### src/rtl/ballot_session_ctrl.sv
// Ballot session controller sitting in front of the 4-candidate tally.
// Synchronises the raw candidate buttons, debounces a single press,
// rejects multi-presses, commits exactly one vote per issued ballot and
// locks until the buttons are released. mode=1 freezes voting.
module ballot_session_ctrl #(
  parameter int DEBOUNCE_CYCLES = 4,
  parameter int TIMEOUT_CYCLES  = 1000,
  parameter int CNT_W           = 8
) (
  input  logic             clock,
  input  logic             reset,
  input  logic             mode,
  input  logic             ballot_en,
  input  logic [3:0]       button,
  output logic             vote_valid,
  output logic [1:0]       vote_cand,
  output logic             ready,
  output logic             reject,
  output logic             timeout,
  output logic [CNT_W-1:0] ballots_cast
);

  localparam int DB_W  = $clog2(DEBOUNCE_CYCLES + 1);
  localparam int TMO_W = $clog2(TIMEOUT_CYCLES + 1);

  localparam logic [DB_W-1:0]  DB_LAST  = DB_W'(DEBOUNCE_CYCLES - 1);
  localparam logic [TMO_W-1:0] TMO_LAST = TMO_W'(TIMEOUT_CYCLES - 1);

  typedef enum logic [2:0] {
    S_IDLE     = 3'd0,
    S_ARMED    = 3'd1,
    S_DEBOUNCE = 3'd2,
    S_COMMIT   = 3'd3,
    S_WAIT_REL = 3'd4,
    S_REJ_WAIT = 3'd5
  } state_t;

  state_t           state_q, state_d;
  logic [3:0]       sync1_q, sync1_d;
  logic [3:0]       b_s_q, b_s_d;
  logic [3:0]       latch_q, latch_d;
  logic [DB_W-1:0]  db_cnt_q, db_cnt_d;
  logic [TMO_W-1:0] tmo_cnt_q, tmo_cnt_d;
  logic             vote_valid_q, vote_valid_d;
  logic [1:0]       vote_cand_q, vote_cand_d;
  logic             ready_q, ready_d;
  logic             reject_q, reject_d;
  logic             timeout_q, timeout_d;
  logic [CNT_W-1:0] cast_q, cast_d;

  logic             b_onehot;
  logic             b_multi;
  logic             db_done;
  logic             tmo_hit;

  // True when exactly one button bit is set.
  function automatic logic is_onehot(input logic [3:0] b);
    return (b != 4'd0) && ((b & (b - 4'd1)) == 4'd0);
  endfunction

  // Candidate index of a one-hot button pattern.
  function automatic logic [1:0] onehot_idx(input logic [3:0] b);
    logic [1:0] idx;
    case (b)
      4'b0010: idx = 2'd1;
      4'b0100: idx = 2'd2;
      4'b1000: idx = 2'd3;
      default: idx = 2'd0;
    endcase
    return idx;
  endfunction

  // Saturating increment: the count sticks at all-ones instead of wrapping.
  function automatic logic [CNT_W-1:0] sat_inc(input logic [CNT_W-1:0] c);
    return (c == {CNT_W{1'b1}}) ? c : c + CNT_W'(1);
  endfunction

  // Decode helpers on the synchronised button vector.
  always_comb begin
    b_onehot = is_onehot(b_s_q);
    b_multi  = (b_s_q != 4'd0) && !b_onehot;
    db_done  = (state_q == S_DEBOUNCE) && (b_s_q == latch_q) && (db_cnt_q == DB_LAST);
    tmo_hit  = (tmo_cnt_q == TMO_LAST);
  end

  // Next-state and registered-output computation for the ballot FSM.
  always_comb begin
    state_d      = state_q;
    sync1_d      = button;
    b_s_d        = sync1_q;
    latch_d      = latch_q;
    db_cnt_d     = db_cnt_q;
    tmo_cnt_d    = tmo_cnt_q;
    vote_valid_d = 1'b0;
    vote_cand_d  = 2'd0;
    reject_d     = 1'b0;
    timeout_d    = 1'b0;
    cast_d       = cast_q;

    case (state_q)
      S_IDLE: begin
        if (ballot_en && !mode) begin
          state_d   = S_ARMED;
          tmo_cnt_d = '0;
          db_cnt_d  = '0;
        end
      end

      // The vote was already strobed on entry; COMMIT always completes.
      S_COMMIT: begin
        state_d = S_WAIT_REL;
      end

      // Held buttons keep the block locked; no second vote possible.
      S_WAIT_REL: begin
        if (b_s_q == 4'd0) begin
          state_d = S_IDLE;
        end
      end

      S_ARMED, S_DEBOUNCE, S_REJ_WAIT: begin
        // Priority: display mode cancels, then a completed debounce
        // beats an expiring timer, then the timer, then normal progress.
        if (mode) begin
          state_d  = S_IDLE;
          db_cnt_d = '0;
        end else if (db_done) begin
          state_d      = S_COMMIT;
          vote_valid_d = 1'b1;
          vote_cand_d  = onehot_idx(latch_q);
          cast_d       = sat_inc(cast_q);
          db_cnt_d     = '0;
        end else if (tmo_hit) begin
          state_d   = S_IDLE;
          timeout_d = 1'b1;
          db_cnt_d  = '0;
        end else begin
          tmo_cnt_d = tmo_cnt_q + TMO_W'(1);
          case (state_q)
            S_ARMED: begin
              if (b_onehot) begin
                state_d  = S_DEBOUNCE;
                latch_d  = b_s_q;
                db_cnt_d = DB_W'(1);
              end else if (b_multi) begin
                state_d  = S_REJ_WAIT;
                reject_d = 1'b1;
              end
            end
            S_DEBOUNCE: begin
              if (b_s_q == latch_q) begin
                db_cnt_d = db_cnt_q + DB_W'(1);
              end else if (b_multi) begin
                state_d  = S_REJ_WAIT;
                reject_d = 1'b1;
                db_cnt_d = '0;
              end else begin
                state_d  = S_ARMED;
                db_cnt_d = '0;
              end
            end
            default: begin
              // Rejected ballot stays open until every button is released.
              if (b_s_q == 4'd0) begin
                state_d = S_ARMED;
              end
            end
          endcase
        end
      end

      default: begin
        state_d  = S_IDLE;
        db_cnt_d = '0;
      end
    endcase

    ready_d = (state_d == S_ARMED) || (state_d == S_DEBOUNCE) || (state_d == S_REJ_WAIT);
  end

  // State, synchroniser and output registers; reset clears everything at once.
  always_ff @(posedge clock or negedge reset) begin
    if (!reset) begin
      state_q      <= S_IDLE;
      sync1_q      <= 4'd0;
      b_s_q        <= 4'd0;
      latch_q      <= 4'd0;
      db_cnt_q     <= '0;
      tmo_cnt_q    <= '0;
      vote_valid_q <= 1'b0;
      vote_cand_q  <= 2'd0;
      ready_q      <= 1'b0;
      reject_q     <= 1'b0;
      timeout_q    <= 1'b0;
      cast_q       <= '0;
    end else begin
      state_q      <= state_d;
      sync1_q      <= sync1_d;
      b_s_q        <= b_s_d;
      latch_q      <= latch_d;
      db_cnt_q     <= db_cnt_d;
      tmo_cnt_q    <= tmo_cnt_d;
      vote_valid_q <= vote_valid_d;
      vote_cand_q  <= vote_cand_d;
      ready_q      <= ready_d;
      reject_q     <= reject_d;
      timeout_q    <= timeout_d;
      cast_q       <= cast_d;
    end
  end

  assign vote_valid   = vote_valid_q;
  assign vote_cand    = vote_cand_q;
  assign ready        = ready_q;
  assign reject       = reject_q;
  assign timeout      = timeout_q;
  assign ballots_cast = cast_q;

endmodule
### config.mk
export PLATFORM = ihp-sg13g2
export DESIGN_NAME = ballot_session_ctrl
export DESIGN_NICKNAME = d
export VERILOG_FILES = /design/src/rtl/ballot_session_ctrl.sv
export SDC_FILE = /design/constraint.sdc
export NUM_CORES = 1
export LEC_CHECK = 0
export BUFFER_PORTS_ARGS = -buffer_cell sg13g2_buf_2
export CORE_MARGIN = 20
export CORE_UTILIZATION = 50
export DETAILED_ROUTE_END_ITERATION = 16
export PLACE_DENSITY_LB_ADDON = 0.25
export SLEW_MARGIN = 5
export SYNTH_ARGS = -nofsm -noshare
export SYNTH_HDL_FRONTEND = slang
export SYNTH_SLANG_ARGS = --single-unit
export TNS_END_PERCENT = 100
### constraint.sdc
create_clock -name clock -period 3.7 [get_ports clock]
set_input_delay 0.74 -clock clock [delete_from_list [all_inputs] [get_ports clock]]
set_output_delay 0.74 -clock clock [all_outputs]
set_load 0.01 [all_outputs]
==> results of run 1 <==
synth_stat cells, drive strengths merged, types with 3 or more instances:
cell     n  area, sq um
dfrbpq  42         2060
o21ai   25          227
nor2    17          127
a21oi   15          142
nand2   11         79.8
nand2b   9         81.6
inv      8         43.5
nand3    8         72.6
xnor2    7          102
xor2     7          102
buf      6         65.3
and2     5         47.2
mux2     5         90.7
nor4     5         65.3
nand4    4         43.5
nor2b    4         36.3
or2      4         36.3
and4     3         43.5
nand3b   3         38.1
nor3     3         27.2
power by group through the flow:
stage | registers, mW | logic (mW) | clock network [mW]
floorplan | 0.717 | 0.114 | 0
global placement | 0.724 | 0.142 | 0
detailed placement | 0.728 | 0.150 | 0
CTS | 0.721 | 0.152 | 0.199
global route | 0.726 | 0.167 | 0.214
finish | 0.721 | 0.153 | 0.193
per-layer routing:
metal	track usage [%]	wire length [um]	up-vias
Metal5	0	0	-
Metal4	0.150	169	0
Metal3	7.30	2270	41
Metal2	14.5	3320	699
Metal1	-	-	807
critical path, delay by kind of cell, from the launching register on:
| family | cells | cell delay, ns |
|---|---|---|
| compound gates | 3 | 0.50 |
| buf+inv | 1 | 0.23 |
| flops | 1 | 0.27 |
| simple gates | 3 | 0.56 |
metrics by stage:
step / hold WS, ns / setup slack, ns / area [sq um] / util [%] / total power, mW
floorplan: 0.184 / 2.20 / 3640 / - / 0.832
global placement: 0.185 / 1.90 / 3840 / 56.9 / 0.866
detailed placement: 0.185 / 1.82 / 3840 / 56.9 / 0.879
CTS: 0.196 / 2.04 / 4000 / 59.3 / 1.07
global route: 0.199 / 1.87 / 4000 / 59.3 / 1.11
finish: 0.194 / 2.02 / 4000 / 59.3 / 1.07
how the worst max path moves through the flow:
stage	end	slack, ns	cells past startpoint
floorplan	tmo_cnt_q[1]$_DFFE_PN0P_	2.20	6
global placement	tmo_cnt_q[9]$_DFFE_PN0P_	1.90	7
detailed placement	tmo_cnt_q[2]$_DFFE_PN0P_	1.82	7
CTS	tmo_cnt_q[5]$_DFFE_PN0P_	2.04	7
global route	tmo_cnt_q[6]$_DFFE_PN0P_	1.87	7
finish	tmo_cnt_q[5]$_DFFE_PN0P_	2.02	7
registers in the layout (all words and copies together), names as in the netlist:
signal        cells
vote_cand         2
tmo_cnt_q        10
db_cnt_q          3
timeout           1
b_s_q             4
vote_valid        1
b_s_d             4
reject            1
state_q           3
ballots_cast      8
latch_q           4
ready             1
cells by family (layout without fill, tap and decap cells):
group | after synthesis | count (layout) | share of synthesized area [%]
compound gates | 45 | 45 | 11.8
buf+inv | 14 | 54 | 2.99
flops | 42 | 42 | 56.5
simple gates | 80 | 80 | 20.6
mux | 5 | 5 | 2.49
xor+xnor | 14 | 14 | 5.58
cell type report:
| type | instances | area, sq um | share of cell area, % |
|---|---|---|---|
| Clock buffer | 9 | 131 | 3.26 |
| Timing Repair Buffer | 31 | 263 | 6.57 |
| Clock inverter | 6 | 32.7 | 0.816 |
| Inverter | 8 | 43.5 | 1.09 |
| Sequential cell | 42 | 2060 | 51.4 |
| Multi-Input combinational cell | 144 | 1480 | 36.9 |
==> run summary, run 1 <==
outcome = finished, final reports clean
worst-path fanout max = 8
Max Slew Vio Count = 0
commonest cells after routing, fill and taps aside = dfrbpq_1 (42), o21ai_1 (25), buf_2 (21)
Crit. End Element = register
Inst Count DP = 225
max-fanout violation count = 0
required time worst endpoint = 3.80 ns
cells along the critical path = nand3_1 > nor4_1 > nor3_1 > o21ai_1 > buf_1 > o21ai_1 > o21ai_1
Min-Delay Path Depth = 0
# DRC = 0
crit path time final = 1.68 ns
Worst Hold End = b_s_q[0]$_DFF_PN0_
GRT Overall Usage = 5.25%
Comb pwr share = 14.4%
dpl hpwl = 4370 um
Congestion Overflow GR = 0
final-report setup violation count = 0
CP startpoint = tmo_cnt_q[0]$_DFFE_PN0P_
gpl congestion = 0.472
Peak supply drop = 1490 uV
R2R Path Start = tmo_cnt_q[0]$_DFFE_PN0P_
Fillers = 354
CTS resizes = 0
# port buffers = 21
cell-internal power = 0.842 mW
DR pass1 iterations = 4
Reg-to-Reg End = tmo_cnt_q[5]$_DFFE_PN0P_
r2r worst-path depth = 7
FP Rows = 21
Clock Power Share = 18.1%
switching share of total power = 21.1%
die area = 15,700 sq um
antenna fix cells = 0
initial DRC count = 121
layout cell share with drive strength beyond 1 = 14.2%
Hold Path Class = register to register
Worst-Skew Late Latency = 0.22 ns
clk sink count = 42
Final ANT Viol Nets = 0
Hold Violations, Final = 0
# hold bufs at CTS = 0
Routed WL per cell = 24.0 um
P per Cell Area = 267 nW/um^2
pin count of the biggest net entering global routing = 9
first-pass GRT wire length = 9150 um
Worst path slowest cell = o21ai_1
Final #Nets = 244
Die X-Extent = 125 um
Arrival @ worst endpoint = 1.78 ns
worst hold start = b_s_d[0]$_DFF_PN0_
Tcrit/Tclk final = 45.5%
leak pwr = 191 nW
peak per-stage delay on the critical path = 0.35 ns
crit path launch type = register
Detailed Route WL = 5760 um
worst rel slew slack = 84.3%
P&R area growth vs syn = 9.92%
cell count after synthesis = 200
initial antenna violation count = 0
IO Pins = 22
Max Cap Violations = 0
area of the core = 6740 sq um
DR vias/cell = 6.45
routed vias = 1,547
unique cell type count in the Yosys netlist = 32
Tapcells = 0
Avg Cell Area, Syn = 18.2 sq um
Clk pin slew, worst setup/hold paths = 0.04 ns
Net Sw Power = 0.225 mW
Yosys reg bits = 42
sequential element share of the synthesized area = 56.5%
H-tree Lvls = 3
Fin Setup TNS = 0 ns
syn nets = 208
Initial Util = 54.0%
Peak Freq = 594 MHz
CTS tree = built
Setup CP Type = register to register
Final Non-Filler Cells = 240
Mapped Area = 3640 sq um
die height = 125 um
register share of total power = 67.5%
top_reg_cell synth = dfrbpq_1
Worst-Margin Slew = 0.394 ns
TritonCTS buffer count = 9
vias in the first global route = 1,503
most frequent CP cell = o21ai_1
commonest non-fill, non-tap cell in the layout = dfrbpq_1
Clock Skews = 0.00398 ns
number of post-CTS setup repair buffers = 0
root buf cell = buf_4
r2r setup slk = 2.02 ns
Clock Tree Buf Depth = 2
RSZ-0062 raised after global routing = false
yosys warns = 1
No activity file was read; power rests on OpenSTA's default activity.
==> run 2, diff against run 1 <==
Clock period 3.7 ns to 1.4 ns, I/O delays scaled along.
==> run summary, run 2 (same netlist as run 1, synthesis figures left out) <==
outcome = finished, final reports clean
Max Slew Vio Count = 0
cells along the critical path = xor2_1 > nor4_2 > and2_2 > and4_2 > nand4_1 > xnor2_1
Detailed Route WL = 5680 um
GRT Overall Usage = 5.14%
Final WS setup = 0.0429 ns
CTS tree = built
r2r worst-path depth = 6
Hold Violations, Final = 0
Final Util = 61.7%
root buf cell = buf_4
CP startpoint = latch_q[1]$_DFFE_PN0P_
P&R area growth vs syn = 14.3%
Routed WL per cell = 22.2 um
die height = 125 um
# DRC = 0
initial DRC count = 54
Clock Power Share = 17.9%
Post-Place Setup Slack = 0.0297 ns
crit path launch type = register
Worst path slowest cell = and4_2
Arrival @ worst endpoint = 1.47 ns
switching share of total power = 21.1%
H-tree Lvls = 3
commonest non-fill, non-tap cell in the layout = dfrbpq_1
area of the core = 6740 sq um
FP Rows = 21
Setup CP Type = register to register
number of flip-flops in the largest register = 10
Reg-to-Reg End = ballots_cast[3]$_DFFE_PN0P_
clk sink count = 42
peak per-stage delay on the critical path = 0.23 ns
first-pass GRT wire length = 9200 um
pin count of the biggest net entering global routing = 9
Final ANT Viol Nets = 0
Comb pwr share = 17.0%
critical path's top delay family = simple AND/OR/NAND/NOR gates
GR Util Metal3 = 7.98%
leak pwr = 182 nW
Max Cap Violations = 0
r2r setup slk = 0.04 ns
Final #Nets = 260
# port buffers = 21
GRT busiest layer = Metal2
Worst-Skew Late Latency = 0.23 ns
Clock Tree Buf Depth = 2
Tapcells = 0
Peak Freq = 737 MHz
routed vias = 1,560
Peak supply drop = 4850 uV
Biggest register = tmo_cnt_q
gpl congestion = 0.471
crit path time final = 1.36 ns
Metal4 usage = 0.180%
CP bufs+invs = 0
layout cell share with drive strength beyond 1 = 16.0%
Clk pin slew, worst setup/hold paths = 0.04 ns
initial antenna violation count = 0
Fillers = 347
Total Power = 2.87 mW
register share of total power = 65.1%
dpl hpwl = 4290 um
max-fanout violation count = 0
DR vias/cell = 6.09
cell-internal power = 2.27 mW
Die X-Extent = 125 um
Worst-Margin Slew = 0.279 ns
R2R Path Start = latch_q[1]$_DFFE_PN0P_
required time worst endpoint = 1.51 ns
TritonCTS buffer count = 9
antenna fix cells = 0
Clock Skews = 0.00643 ns
worst-path fanout max = 6
# hold bufs at CTS = 0
Crit. End Element = register
Hold Path Class = primary input to register
IO Pins = 22
Net Sw Power = 0.606 mW
Metal2 global-route usage = 13.1%
Congestion Overflow GR = 0
commonest cells after routing, fill and taps aside = dfrbpq_1 (42), o21ai_1 (25), buf_2 (23), buf_1 (23), nor2_1 (16)
die area = 15,700 sq um
Initial Util = 54.0%
Hold WS = 0.138 ns
worst rel slew slack = 88.9%
final-report setup violation count = 0
Critical Path Sink = ballots_cast[3]$_DFFE_PN0P_
P per Cell Area = 691 nW/um^2
vias in the first global route = 1,588
Levels on crit path = 6
DR pass1 iterations = 4
Tcrit/Tclk final = 96.9%
[run 2: changes by cell type in the layout (fill, tap and decap cells not counted), sizes merged]
cell | before | now
buf | 40 | 56
[run 2: layer usage]
metal   wire length [um]  vias to the layer above
Metal1                 -                      840
Metal2              3140                      698
Metal3              2420                       22
Metal4               122                        0
Metal5                 0                        -
[run 2: cell type report]
type	count	area (sq um)	share of cell area [%]
clock buffer	9	131	3.14
clock inverter	6	32.7	0.785
inverter	8	43.5	1.05
multi-input combinational	144	1500	36.0
sequential	42	2060	49.4
timing repair buffer	47	399	9.59
[run 2: worst min-delay path by stage]
stage	start	to	slack, ns	cells past startpoint
6_report	button[0]	b_s_d[0]$_DFF_PN0_	0.14	1
5_1_grt	button[3]	b_s_d[3]$_DFF_PN0_	0.12	1
3_3_place_gp	b_s_d[3]$_DFF_PN0_	b_s_q[3]$_DFF_PN0_	0.18	0
4_1_cts	button[0]	b_s_d[0]$_DFF_PN0_	0.13	1
2_1_floorplan	b_s_d[0]$_DFF_PN0_	b_s_q[0]$_DFF_PN0_	0.18	0
3_5_place_dp	b_s_d[2]$_DFF_PN0_	b_s_q[2]$_DFF_PN0_	0.19	0
[run 2: power groups by stage]
| stage | sequential [mW] | clock [mW] | combinational [mW] |
|---|---|---|---|
| after global placement | 1.88 | 0 | 0.459 |
| after global routing | 1.88 | 0.577 | 0.536 |
| after CTS | 1.87 | 0.529 | 0.478 |
| final | 1.87 | 0.514 | 0.489 |
| after floorplan | 1.90 | 0 | 0.302 |
| after detailed placement | 1.89 | 0 | 0.473 |
[run 2: what timing repair did]
action,in CTS,in global routing
gates resized for setup,0,4
setup endpoints to repair,0,16
setup buffers,0,4
[run 2: stage by stage]
stage	TNS [ns]	instances	cell area (sq um)
global route	-0.0128	256	4160
CTS	0	252	4110
global placement	0	237	3950
detailed placement	0	237	3950
finish	0	256	4160
floorplan	0	200	3640
==> run 3, diff against run 2 <==
Settings changed: ABC_AREA set to 1.
Clock period 1.4 ns to 1.47 ns, I/O delays scaled along.
==> run summary, run 3 <==
root buf cell = buf_4
Biggest register = tmo_cnt_q
sequential element share of the synthesized area = 54.8%
initial DRC count = 86
P&R area growth vs syn = 12.7%
commonest non-fill, non-tap cell in the layout = nand2_1
antenna fix cells = 0
area of the core = 7190 sq um
Clk pin slew, worst setup/hold paths = 0.04 ns
top_reg_cell synth = dfrbpq_1
layout cell share with drive strength beyond 1 = 20.2%
Mapped Area = 3760 sq um
peak per-stage delay on the critical path = 0.22 ns
first-pass GRT wire length = 9380 um
leading area contributor after synthesis = dfrbpq_1
largest family of logic cells by synthesized area = simple AND/OR/NAND/NOR gates
Detailed Route WL = 5710 um
worst-path fanout max = 6
Hold Path Class = primary input to register
Tcrit/Tclk final = 92.3%
Setup CP Type = register to register
Congestion Overflow GR = 0
Arrival @ worst endpoint = 1.47 ns
synth cell count leaders = nand2_1 (54), dfrbpq_1 (42), nor2_1 (33)
post-synth top area share = 54.8%
H-tree Lvls = 3
die area = 16,000 sq um
routed vias = 1,594
Die X-Extent = 127 um
crit path time final = 1.36 ns
Finished Cell Area = 4230 sq um
CP bufs+invs = 1
dpl hpwl = 4380 um
Clock Skews = 0.00709 ns
post-synthesis compound-gate area fraction = 3.62%
TritonCTS buffer count = 9
P per Cell Area = 600 nW/um^2
GRT Overall Usage = 5.32%
DR vias/cell = 5.46
Yosys reg bits = 42
vias in the first global route = 1,639
IO Pins = 22
final-report setup violation count = 0
Max Slew Vio Count = 0
simple-gate share of the synthesized area = 28.8%
max-fanout violation count = 0
outcome = finished, final reports clean
most area-consuming cells after synthesis = dfrbpq_1 (55%), nand2_1 (10%), nor2_1 (6.4%)
Worst-Skew Late Latency = 0.23 ns
FP Rows = 22
Avg Cell Area, Syn = 15.5 sq um
Metal2 wire length = 3360 um
syn nets = 251
r2r setup slk = 0.11 ns
Clock Tree Buf Depth = 2
Post-Place Setup Slack = 0.0670 ns
# port buffers = 21
cell count after synthesis = 243
Final WS setup = 0.113 ns
commonest cells after routing, fill and taps aside = nand2_1 (51), dfrbpq_1 (37), inv_1 (32)
CTS tree = built
critical path's top delay family = simple AND/OR/NAND/NOR gates
post-synthesis xor/xnor area fraction = 5.41%
Peak Freq = 737 MHz
die height = 127 um
# hold bufs at CTS = 0
leak pwr = 204 nW
mux cell area share after synthesis = 0.966%
WL Metal3 = 2230 um
clk sink count = 42
pin count of the biggest net entering global routing = 9
worst rel slew slack = 90.7%
Hold Violations, Final = 0
Crit. End Element = register
Hold WS = 0.152 ns
area post-placement = 4010 sq um
yosys warns = 1
unique cell type count in the Yosys netlist = 25
# DRC = 0
Routed WL per cell = 19.6 um
DR pass1 iterations = 4
Tapcells = 0
Worst-Margin Slew = 0.233 ns
Final ANT Viol Nets = 0
required time worst endpoint = 1.58 ns
Final #Nets = 296
number of flip-flops in the largest register = 10
Fillers = 387
Peak supply drop = 3480 uV
Worst path slowest cell = dfrbpq_2
Initial Util = 52.3%
top-count cell post-synth = nand2_1
Metal4 wire len = 126 um
most frequent CP cell = nand2_1
Max Cap Violations = 0
gpl congestion = 0.472
cells along the critical path = xnor2_1 > nand2_1 > nor2_2 > nand3_1 > a21oi_2 > nand2_1 > nand3_1 > nand2_1 > buf_2 > nand2_1 > nand2_1
crit path launch type = register
initial antenna violation count = 0
run 3: cell types whose count changed in the layout (fill, tap and decap cells not counted), moves of 6 or more:
cell / before / now
a21oi_1: 14 / 3
nor2_1: 16 / 31
nor3_1: 2 / 12
inv_2: 0 / 6
o21ai_1: 25 / 9
nand2b_1: 9 / 2
inv_1: 14 / 32
nand2_1: 11 / 51
nand3_1: 8 / 19
buf_1: 23 / 12
run 3: worst paths after layout:
path | from | endpoint | depth (start not counted)
worst max-delay path | latch_q[3]$_DFFE_PN0P_ | tmo_cnt_q[1]$_DFFE_PN0P_ | 11
min in group asynchronous | reset | tmo_cnt_q[8]$_DFFE_PN0P_ | 1
worst min-delay path | button[3] | b_s_d[3]$_DFF_PN0_ | 1
worst max register to register | latch_q[3]$_DFFE_PN0P_ | tmo_cnt_q[1]$_DFFE_PN0P_ | 11
worst min register to register | b_s_d[0]$_DFF_PN0_ | b_s_q[0]$_DFF_PN0_ | 0
max in group asynchronous | reset | b_s_q[2]$_DFF_PN0_ | 3
run 3: cell type report:
cell class                      instances  area [sq um]  share of cell area, %
Clock buffer                            9           131                   3.09
Sequential cell                        42          2070                   48.8
Clock inverter                          6          32.7                  0.772
Inverter                               32           185                   4.37
Multi-Input combinational cell        164          1480                   34.9
Timing Repair Buffer                   39           337                   7.98
run 3: cells by family after synthesis:
group           Yosys count
mux                       2
xor+xnor                 14
flops                    42
buf+inv                  37
compound gates           14
simple gates            134
run 3: routing by layer:
layer   GRT usage, %  part of all wire (%)  vias to the layer above
Metal1             -                     -                      887
Metal2          14.8                    59                      685
Metal3          7.49                    39                       22
Metal4             0                   2.2                        0
Metal5             0                     0                        -
run 3: worst reg2reg max path, delay by kind of cell, from the launching register on:
family	cells	stage delay [ns]
and+or+nand+nor	8	0.72
DFF	1	0.22
xor gates and xnor gates	1	0.10
AOI/OAI and AO/OA	1	0.10
buffers and inverters	1	0.12
run 3: where the power goes:
group	internal, mW	switching (mW)
combinational	0.132	0.167
sequential	1.68	0.0685
clock	0.237	0.258
run 3: what timing repair did:
action	4_1_cts	5_1_grt
setup buffers	0	2
gates resized for setup	0	17
setup endpoints to repair	0	16
run 3: through the flow:
| stage | utilization, % | total power, mW | instances | TNS, ns |
|---|---|---|---|---|
| finish | 58.9 | 2.54 | 292 | 0 |
| global placement | 55.8 | 2.04 | 275 | 0 |
| floorplan | - | 1.96 | 243 | 0 |
| detailed placement | 55.8 | 2.05 | 275 | 0 |
| global route | 58.9 | 2.66 | 292 | -0.0147 |
| CTS | 58.1 | 2.54 | 290 | 0 |
